File: config.mk
export PLATFORM = asap7
export DESIGN_NAME = voxel_column_renderer
export DESIGN_NICKNAME = d
export VERILOG_FILES = /design/src/rtl/voxel_column_renderer_pkg.sv /design/src/rtl/voxel_ybuffer.sv /design/src/rtl/voxel_column_renderer.sv
export SDC_FILE = /design/constraint.sdc
export NUM_CORES = 2
export LEC_CHECK = 0
export ABC_CLOCK_PERIOD_IN_PS = 1940
export BUFFER_PORTS_ARGS = -buffer_cell BUFx2_ASAP7_75t_R
export CORE_UTILIZATION = 63
export CORNER = WC
export DETAILED_ROUTE_END_ITERATION = 7
export PLACE_DENSITY = 0.82
export SLEW_MARGIN = 20
export SYNTH_ARGS = -nofsm -noshare
export SYNTH_HDL_FRONTEND = slang
export SYNTH_HIERARCHICAL = 1
export SYNTH_MINIMUM_KEEP_SIZE = 0
export SYNTH_SLANG_ARGS = --single-unit
File: constraint.sdc
# times in ps, capacitances in fF
create_clock -name i_clk -period 1940 [get_ports i_clk]
set_input_delay 97 -clock i_clk [delete_from_list [all_inputs] [get_ports i_clk]]
set_output_delay 97 -clock i_clk [all_outputs]
set_load 2 [all_outputs]
File: src/rtl/voxel_column_renderer_pkg.sv
// Shared types and helpers for the voxel column renderer.
package voxel_column_renderer_pkg;

    localparam int unsigned POS_W_DEF    = 32;
    localparam int unsigned POS_FRAC_DEF = 16;

    // Render sequencer states.
    typedef enum logic [2:0] {
        StIdle,
        StClear,
        StRowInit,
        StFetch,
        StProject,
        StFill,
        StNextCol,
        StDone
    } render_state_e;

    // Signed fixed-point world position (POS_FRAC_DEF fractional bits).
    typedef logic signed [POS_W_DEF-1:0] pos_t;

    // Signed screen row, wide enough to hold unclamped projections.
    typedef logic signed [31:0] scr_coord_t;

    // Clamp a projected row into [0, hi].
    function automatic scr_coord_t clamp_row(input scr_coord_t y, input scr_coord_t hi);
        if (y < 0) begin
            return scr_coord_t'(0);
        end else if (y > hi) begin
            return hi;
        end
        return y;
    endfunction

endpackage

File: src/rtl/voxel_ybuffer.sv
// Per-column y-buffer: lowest row already drawn in each screen column.
module voxel_ybuffer #(
    parameter int unsigned DEPTH = 320,
    parameter int unsigned WIDTH = 8
) (
    input  logic                     i_clk,
    input  logic                     i_we,
    input  logic [$clog2(DEPTH)-1:0] i_waddr,
    input  logic [WIDTH-1:0]         i_wdata,
    input  logic [$clog2(DEPTH)-1:0] i_raddr,
    output logic [WIDTH-1:0]         o_rdata
);

    logic [WIDTH-1:0] r_mem [DEPTH];

    // Single write port plus registered read port.
    always_ff @(posedge i_clk) begin
        if (i_we) begin
            r_mem[i_waddr] <= i_wdata;
        end
        o_rdata <= r_mem[i_raddr];
    end

endmodule

File: src/rtl/voxel_column_renderer.sv
// Front-to-back voxel terrain renderer: one map sample per column per distance slice,
// visible spans filled into the framebuffer with per-column y-buffer occlusion.
module voxel_column_renderer
    import voxel_column_renderer_pkg::*;
#(
    parameter int unsigned SCREEN_W   = 320,
    parameter int unsigned SCREEN_H   = 240,
    parameter int unsigned DIST_STEPS = 512,
    parameter int          HORIZON_Y  = 120,
    parameter int unsigned POS_W      = POS_W_DEF,
    parameter int unsigned POS_FRAC   = POS_FRAC_DEF,
    parameter int unsigned MAP_AW     = 9,
    parameter int unsigned HEIGHT_W   = 8,
    parameter int unsigned COLOR_W    = 3,
    parameter int unsigned SCALE_W    = 18,
    parameter int unsigned SCALE_FRAC = 8,
    parameter int unsigned MAP_LAT    = 2
) (
    input  logic                              i_clk,
    input  logic                              i_reset,
    input  logic                              i_render_ack,
    output logic                              o_render_done,
    input  logic [POS_W-1:0]                  i_cam_x,
    input  logic [POS_W-1:0]                  i_cam_y,
    input  logic [HEIGHT_W-1:0]               i_cam_height,
    input  logic [POS_W-1:0]                  i_left_step_x,
    input  logic [POS_W-1:0]                  i_left_step_y,
    input  logic [POS_W-1:0]                  i_perp_step_x,
    input  logic [POS_W-1:0]                  i_perp_step_y,
    output logic [MAP_AW-1:0]                 o_map_x,
    output logic [MAP_AW-1:0]                 o_map_y,
    input  logic [HEIGHT_W-1:0]               i_map_height,
    input  logic [COLOR_W-1:0]                i_map_color,
    output logic [$clog2(DIST_STEPS+1)-1:0]   o_scale_addr,
    input  logic [SCALE_W-1:0]                i_scale_q,
    output logic                              o_fb_we,
    output logic [$clog2(SCREEN_W)-1:0]       o_fb_x,
    output logic [$clog2(SCREEN_H)-1:0]       o_fb_y,
    output logic [COLOR_W-1:0]                o_fb_color,
    input  logic                              i_fb_ready
);

    localparam int unsigned X_W  = $clog2(SCREEN_W);
    localparam int unsigned Y_W  = $clog2(SCREEN_H);
    localparam int unsigned YB_W = $clog2(SCREEN_H + 1);
    localparam int unsigned D_W  = $clog2(DIST_STEPS + 1);
    localparam int unsigned P_W  = HEIGHT_W + SCALE_W + 2;

    render_state_e r_state, w_state_next;

    logic [HEIGHT_W-1:0] r_cam_height;
    logic [POS_W-1:0]    r_cam_x, r_cam_y, r_left_x, r_left_y, r_perp_x, r_perp_y;
    logic [POS_W-1:0]    r_row_x, r_row_y, r_cstep_x, r_cstep_y, r_samp_x, r_samp_y;
    logic [X_W-1:0]      r_col;
    logic [D_W-1:0]      r_d;
    logic [7:0]          r_wait;
    logic [YB_W-1:0]     r_y, r_fy, r_ylim;
    logic [COLOR_W-1:0]  r_color;
    logic                r_done;

    logic signed [HEIGHT_W:0]  w_diff;
    logic signed [SCALE_W:0]   w_scale;
    logic signed [P_W-1:0]     w_prod, w_shift;
    scr_coord_t                w_yraw, w_yclamp;
    logic [YB_W-1:0]           w_ynew, w_ybuf_q, w_yb_wdata;
    logic                      w_visible, w_fill_last, w_last_col, w_yb_we;

    // Projection: signed height difference scaled by ~K/d around the horizon.
    assign w_diff      = $signed({1'b0, r_cam_height}) - $signed({1'b0, i_map_height});
    assign w_scale     = $signed({1'b0, i_scale_q});
    assign w_prod      = w_diff * w_scale;
    assign w_shift     = w_prod >>> SCALE_FRAC;
    assign w_yraw      = scr_coord_t'(HORIZON_Y) + scr_coord_t'(w_shift);
    assign w_yclamp    = clamp_row(w_yraw, scr_coord_t'(SCREEN_H));
    assign w_ynew      = YB_W'(w_yclamp);
    assign w_visible   = w_ynew < w_ybuf_q;
    assign w_fill_last = r_fy == (r_ylim - YB_W'(1));
    assign w_last_col  = r_col == X_W'(SCREEN_W - 1);

    assign o_map_x       = r_samp_x[POS_FRAC +: MAP_AW];
    assign o_map_y       = r_samp_y[POS_FRAC +: MAP_AW];
    assign o_scale_addr  = r_d;
    assign o_fb_x        = r_col;
    assign o_fb_y        = Y_W'(r_fy);
    assign o_fb_color    = r_color;
    assign o_render_done = r_done;

    voxel_ybuffer #(
        .DEPTH (SCREEN_W),
        .WIDTH (YB_W)
    ) u_ybuf (
        .i_clk   (i_clk),
        .i_we    (w_yb_we),
        .i_waddr (r_col),
        .i_wdata (w_yb_wdata),
        .i_raddr (r_col),
        .o_rdata (w_ybuf_q)
    );

    // State register.
    always_ff @(posedge i_clk) begin
        if (i_reset) begin
            r_state <= StIdle;
        end else begin
            r_state <= w_state_next;
        end
    end

    // Next-state logic.
    always_comb begin
        w_state_next = r_state;
        unique case (r_state)
            StIdle:    if (i_render_ack) w_state_next = StClear;
            StClear:   if (w_last_col) w_state_next = StRowInit;
            StRowInit: w_state_next = StFetch;
            StFetch:   if (r_wait == 8'(MAP_LAT - 1)) w_state_next = StProject;
            StProject: w_state_next = w_visible ? StFill : StNextCol;
            StFill:    if (i_fb_ready && w_fill_last) w_state_next = StNextCol;
            StNextCol: begin
                if (!w_last_col) begin
                    w_state_next = StFetch;
                end else if (r_d == D_W'(DIST_STEPS)) begin
                    w_state_next = StDone;
                end else begin
                    w_state_next = StRowInit;
                end
            end
            StDone:    w_state_next = StIdle;
            default:   w_state_next = StIdle;
        endcase
    end

    // Output decode: framebuffer strobe and y-buffer write port.
    always_comb begin
        o_fb_we    = 1'b0;
        w_yb_we    = 1'b0;
        w_yb_wdata = r_y;
        unique case (r_state)
            StClear: begin
                w_yb_we    = 1'b1;
                w_yb_wdata = YB_W'(SCREEN_H);
            end
            StFill: begin
                o_fb_we = 1'b1;
                w_yb_we = i_fb_ready && w_fill_last;
            end
            default: ;
        endcase
    end

    // Datapath: frame latches, position stepping, column/slice counters, fill row.
    always_ff @(posedge i_clk) begin
        if (i_reset) begin
            r_cam_height <= '0;
            r_cam_x      <= '0;
            r_cam_y      <= '0;
            r_left_x     <= '0;
            r_left_y     <= '0;
            r_perp_x     <= '0;
            r_perp_y     <= '0;
            r_row_x      <= '0;
            r_row_y      <= '0;
            r_cstep_x    <= '0;
            r_cstep_y    <= '0;
            r_samp_x     <= '0;
            r_samp_y     <= '0;
            r_col        <= '0;
            r_d          <= '0;
            r_wait       <= '0;
            r_y          <= '0;
            r_fy         <= '0;
            r_ylim       <= '0;
            r_color      <= '0;
            r_done       <= 1'b0;
        end else begin
            unique case (r_state)
                StIdle: begin
                    if (i_render_ack) begin
                        r_cam_height <= i_cam_height;
                        r_cam_x      <= i_cam_x;
                        r_cam_y      <= i_cam_y;
                        r_left_x     <= i_left_step_x;
                        r_left_y     <= i_left_step_y;
                        r_perp_x     <= i_perp_step_x;
                        r_perp_y     <= i_perp_step_y;
                        r_col        <= '0;
                        r_done       <= 1'b0;
                    end
                end
                StClear: begin
                    r_col     <= r_col + X_W'(1);
                    r_row_x   <= r_cam_x;
                    r_row_y   <= r_cam_y;
                    r_cstep_x <= '0;
                    r_cstep_y <= '0;
                    r_d       <= D_W'(1);
                end
                StRowInit: begin
                    r_row_x   <= r_row_x + r_left_x;
                    r_row_y   <= r_row_y + r_left_y;
                    r_cstep_x <= r_cstep_x + r_perp_x;
                    r_cstep_y <= r_cstep_y + r_perp_y;
                    r_samp_x  <= r_row_x + r_left_x;
                    r_samp_y  <= r_row_y + r_left_y;
                    r_col     <= '0;
                    r_wait    <= '0;
                end
                StFetch: r_wait <= r_wait + 8'd1;
                StProject: begin
                    r_y     <= w_ynew;
                    r_fy    <= w_ynew;
                    r_ylim  <= w_ybuf_q;
                    r_color <= i_map_color;
                end
                StFill: begin
                    // Stalled writes hold every fb_* output.
                    if (i_fb_ready && !w_fill_last) begin
                        r_fy <= r_fy + YB_W'(1);
                    end
                end
                StNextCol: begin
                    if (!w_last_col) begin
                        r_col    <= r_col + X_W'(1);
                        r_samp_x <= r_samp_x + r_cstep_x;
                        r_samp_y <= r_samp_y + r_cstep_y;
                        r_wait   <= '0;
                    end else if (r_d != D_W'(DIST_STEPS)) begin
                        r_d <= r_d + D_W'(1);
                    end
                end
                StDone: r_done <= 1'b1;
                default: ;
            endcase
        end
    end

endmodule

After elaboration in Yosys (flattened, before gate mapping). Memories as Yosys holds them, arrays and structs flattened. A register that Yosys moved wholly into a read port is not among the register bits. Cells that the tools add are included.

Add/subtract/negate cells: 13. Equality and inequality tests: 20. Multiply operators: 1. Reductions and logical operators: 19. $lt $le $gt $ge: 3. Multiplexer cells: 38.

Operator list (number): case mux 32 bit (2 select lines) (6); adder 32 bit (6); 2-to-1 mux 32 bit (2); 2-to-1 mux 8 bit (6); case mux 9 bit (4 select lines) (1); multiplier 9 x 19 -> 28 bit (1); case mux 3 bit (8 select lines) (1); case mux 8 bit (3 select lines) (1); adder 8 x 20 -> 21 bit, first input constant (1); greater-than comparator 21 x 9 -> 1 bit, second input constant (1); less-than comparator 21 x 1 -> 1 bit, second input constant (1); 2-to-1 mux 10 bit (2); case mux 10 bit (2 select lines) (1); 2-to-1 mux 3 bit (6); 2-to-1 mux 9 bit (2); adder 8 x 1 -> 8 bit, second input constant (2); inequality test 2 bit, second input constant (8); case mux 8 bit (2 select lines) (1); equality test 3 bit, second input constant (4); adder 10 x 1 -> 10 bit, second input constant (1); equality test 10 bit, second input constant (1); inequality test 10 bit, second input constant (1); AND reduction 2 bit (5); nonzero test 2 bit (5); 19 further kinds (28).

Memories kept: 1. Bits in writable memories: 2560. Register bits after elaboration: 450.

Memory list: u_ybuf.r_mem (words 320, width 8, read ports 1, clocked after memory_dff 1, write ports 1, line voxel_ybuffer.sv:14) `logic [WIDTH-1:0] r_mem [DEPTH];`.

Longest topological paths before layout.
Depth in word-level cells: 10. Gate-level depth with buffers: 38.

Cells and area by module. The synthesis kept the hierarchy.

Modules (own cells, without submodules): voxel_ybuffer (seq. area each 748.829 µm², times used 1, area each 1722.146 µm², cells an instance 13378); voxel_column_renderer (seq. area each 106.726 µm², times used 1, area each 470.424 µm², cells an instance 3926).

Worst setup path before layout. OpenSTA, ideal clock, no wires.

Path kind: reg2reg. Start: register r_cam_height[0]. End: register r_state[1]. Buffers on the path: 2. Cell stages (with the launch flop): 38. Arrival: 1841.9 ps. Slack: 70.1 ps. Path through: DFFHQNx1 -> AND2x2 -> FAx1 -> INVx1 -> MAJx2 -> MAJx2 -> XNOR2x2 -> BUFx2 -> AND2x2 -> FAx1 -> XOR2x2 -> FAx1 -> INVx1 -> FAx1 -> NOR2x1 -> OR3x1 -> AOI21x1 -> AND4x1 -> (+2 left out) -> AO21x1 -> AO21x1 -> OA21x2 -> AO222x2 -> OA22x2 -> OA211x2 -> OA33x2 -> OA22x2 -> XNOR2x1 -> OR4x1 -> OA31x2 -> OR3x1 -> BUFx3 -> OAI21x1 -> OA21x2 -> AO222x2 -> AO22x2 -> AO21x2.

Cells in the longest elaborated chain, start to end: 10. Elaborated cells on any way between the ends: 12. Those cells by class: add/sub (2); mul (1); order compare (3); mux (6).

RTL lines: start: declaration (line voxel_column_renderer.sv:51) `logic [HEIGHT_W-1:0] r_cam_height;`; start signal: assignment (line voxel_column_renderer.sv:179) `r_cam_height <= i_cam_height;`; subtractor 8 x 8 -> 9 bit * (line voxel_column_renderer.sv:69) `assign w_diff = $signed({1'b0, r_cam_height}) - $signed({1'b0, i_map_height});`; multiplier 9 x 19 -> 28 bit * (line voxel_column_renderer.sv:71) `assign w_prod = w_diff * w_scale;`; adder 8 x 20 -> 21 bit * (line voxel_column_renderer.sv:73) `assign w_yraw = scr_coord_t'(HORIZON_Y) + scr_coord_t'(w_shift);`; greater-than comparator 21 x 9 -> 1 bit (line voxel_column_renderer_pkg.sv:29) `end else if (y > hi) begin`; 2-to-1 mux 1 bit (line voxel_column_renderer_pkg.sv:29); 2-to-1 mux 1 bit (line voxel_column_renderer_pkg.sv:27) `if (y < 0) begin`; 2-to-1 mux 8 bit * (line voxel_column_renderer_pkg.sv:32) `return y;`; less-than comparator 8 bit * (line voxel_column_renderer.sv:76) `assign w_visible = w_ynew < w_ybuf_q;`; 2-to-1 mux 2 bit * (line voxel_column_renderer.sv:117) `StProject: w_state_next = w_visible ? StFill : StNextCol;`; case mux 3 bit (8 select lines) * (line voxel_column_renderer.sv:112) `unique case (r_state)`; end signal: assignment (line voxel_column_renderer.sv:103) `r_state <= StIdle;`; end signal: assignment (line voxel_column_renderer.sv:105) `r_state <= w_state_next;`; end: declaration (line voxel_column_renderer.sv:49) `render_state_e r_state, w_state_next;`.

Mark *: on every way between the ends. The rest lies on a longest branch, timed or not. A chain may end at the register's enable or synchronous reset.

Worst setup path in the final report. Same ends and word-level chain as after synthesis.

==> metrics.cfg <==
[outcome]
outcome=completed

[synth]
synth_top_area_cell=DFFHQNx1
yosysWarningCount=33
syn_area_um2=2193
yosysUniqueCellTypes=50
synth_top_area_share=0.3902
synth_seq_area_share=0.3902
async_flop_share=0
synth_area_leaders=DFFHQNx1 (39%), AO21x1 (13%), NOR2x1 (11%), OA211x2 (5.5%), BUFx2 (5.4%)
synthCells=17300
synth_commonest_cells=AO21x1 (3,143), DFFHQNx1 (2,934), NOR2x1 (2,727)
ys_ff_latch=2934
syn_nets=17670
synth.avg_cell_area_um2=0.1267
yosysMostFrequentCell=AO21x1
synth_flop_cell=DFFHQNx1

[clock_tree]
cts.clk_slew.worst_paths_ps=29
cts_root_buffer=BUFx16f
clk_latency_ps=177
cts_tree=done
cts_buffers=165
cts-htree-levels=4
cts.path.max_buffers=4
cts.sinks=2934

[cells_and_area]
fin_area_um2=2254
final_cells=17420
utilization=0.6501
area_growth_pct=2.821
antennaDiodeCount=0
layout-drive-gt1-share=0.2624
nNetsFinal=17000

[critical_path]
cp-end-kind=register
path_common_cell=FAx1
cp_slowest_cell=FAx1
critPathRequiredTime_ps=2083
start_kind=register
arrival_ps=2026
slowest_delay_ps=115
worstSetupPathType=reg -> reg
path_max_fanout=12

[floorplanning]
ios=283
rows=218
die_h_um=60.99
dieArea_um2=3720
die_x_um=60.99
core_region_area_um2=3468
start_util=0.6323

[timing]
min_period_ps=1883
finalSetupViolCount=0
clock_skew_ps=18.58
hold_viol_final=0
tightest_slew_ps=307.6
drv_slew=0
whs_ps=23.85
max-slew-margin-rel=0.03879
fin_crit_sh=0.9706
fmax_mhz=531.1

[global_routing]
grt_pass1_wl_um=74480
grt_pass1_vias=130700
grt-busiest-layer=M2
grt_overflow=0
grtUsageTotal=0.1542
m4_usage=0.03608
grt_max_degree=108
grtUsagem2=0.3733
m3_usage=0.3161

[pwr]
power.density_nw_per_um2=2168
p_leak_nw=29730
total_power_mw=4.888
ir_drop_v=0.006281

[place]
dp_cells=16720
placed_area_um2=2126
gp_congestion=0.5903
dpl.hpwl_um=31160
portBuffers=240

[detailed_routing]
drcViolationCount=0
drt-total-wl_um=50280
drt_iter0_drc=3730
num_vias=151500
dr.pass1.iters=4
routedWlPerCell_um=2.886
ant_nets=0
routed_via_density=8.699

[flow_run]
maxCapViolCount=0

[hold_path]
worstHoldPathType=in -> reg

## power breakdown
| group | total [mW] | switching [mW] | internal, mW | leakage (nW) |
|---|---|---|---|---|
| combinational | 2.05 | 1.06 | 0.976 | 18200 |
| clock | 1.31 | 0.512 | 0.798 | 2000 |
| sequential | 1.52 | 0.0453 | 1.47 | 9560 |
| total | 4.89 | 1.61 | 3.24 | 29700 |
## cell type report
cell class / count / area [um^2]
Fill cell: 16910 / 1213
Sequential cell: 2934 / 855.6
Tap cell: 656 / 19.13
Multi-Input combinational cell: 11760 / 1171
Clock inverter: 34 / 5.351
Inverter: 896 / 39.89
Clock buffer: 263 / 87.83
Timing Repair Buffer: 873 / 75.39
## routing by layer
layer / vias up / wire, um
M6: 4 / 47
M1: 56400 / -
M4: 866 / 7241
M5: 16 / 1295
M3: 11090 / 24380
M2: 83150 / 17280
M7: - / 26
## layout by cell type, fill, tap and decap left out, types with 56 or more instances in the layout
master and n:
AO21x1 3143, DFFHQNx1 2934, NOR2x1 2727, NAND2x1 1168, OA211x2 1042, INVx1 882
AND2x2 737, BUFx2 687, OR2x2 529, OA21x2 306, AOI211x1 267, OAI21x1 220
OR3x1 209, XNOR2x2 205, BUFx24 160, AND3x1 141, FAx1 132, MAJx2 129
OR4x1 125, AO221x1 102, AOI21x1 97, BUFx5 75, XOR2x2 69, OA33x2 59
BUFx4f 56
## stage by stage
step,worst slack (ps),TNS [ps]
2_1_floorplan,70.08,0
3_3_place_gp,21.31,0
3_5_place_dp,4.112,0
4_1_cts,34.73,0
5_1_grt,-3.088,-3.088
6_report,57.12,0
## what timing repair did
item,CTS,global route
hold endpoints to repair,210,0
gates resized for setup,0,1
setup buffers,0,8
setup endpoints to repair,0,4
hold buffers,338,0
## worst max-delay path: cells and delay by family (launching register included)
family / cells / cell delay [ps]
AO/OA/AOI/OAI: 14 / 605
AND/OR/NAND/NOR: 10 / 467
adder cells (fa/ha/maj): 7 / 415
buffers and inverters: 4 / 179
XOR/XNOR: 2 / 101
flip-flops: 1 / 80
## logic make-up (layout without fill, tap and decap cells)
family,count (synthesis),count (layout),share of synthesized area
xor gates and xnor gates,281,281,0.02060
and+or+nand+nor,5717,5717,0.2302
buffers and inverters,2607,2066,0.07559
adders and majority gates,261,261,0.02001
AOI/OAI and AO/OA,5504,5504,0.2634
DFF,2934,2934,0.3902
## sequential cells by signal (all words and copies together) (netlist names), 3 cells and up
register / flops
u_ybuf/r_mem: 2560
r_cam_x: 25
r_cam_y: 25
r_cstep_x: 25
r_cstep_y: 25
r_left_x: 25
r_left_y: 25
r_perp_x: 25
r_perp_y: 25
r_row_x: 25
r_row_y: 25
r_samp_x: 25
r_samp_y: 25
o_scale_addr: 10
o_fb_x: 9
o_fb_y: 8
r_cam_height: 8
r_wait: 8
r_y: 8
r_ylim: 8
u_ybuf/o_rdata: 8
o_fb_color: 3
r_state: 3
## path summary, 6_finish.rpt
check,cells past startpoint,end,start,slack (ps)
max,37,r_state[1],r_cam_height[0],57
min,4,r_left_x[15],i_left_step_x[15],24
min reg2reg,1,r_row_y[2],r_row_y[2],85
max reg2reg,37,r_state[1],r_cam_height[0],57
Power figures use the tool's default switching activity.
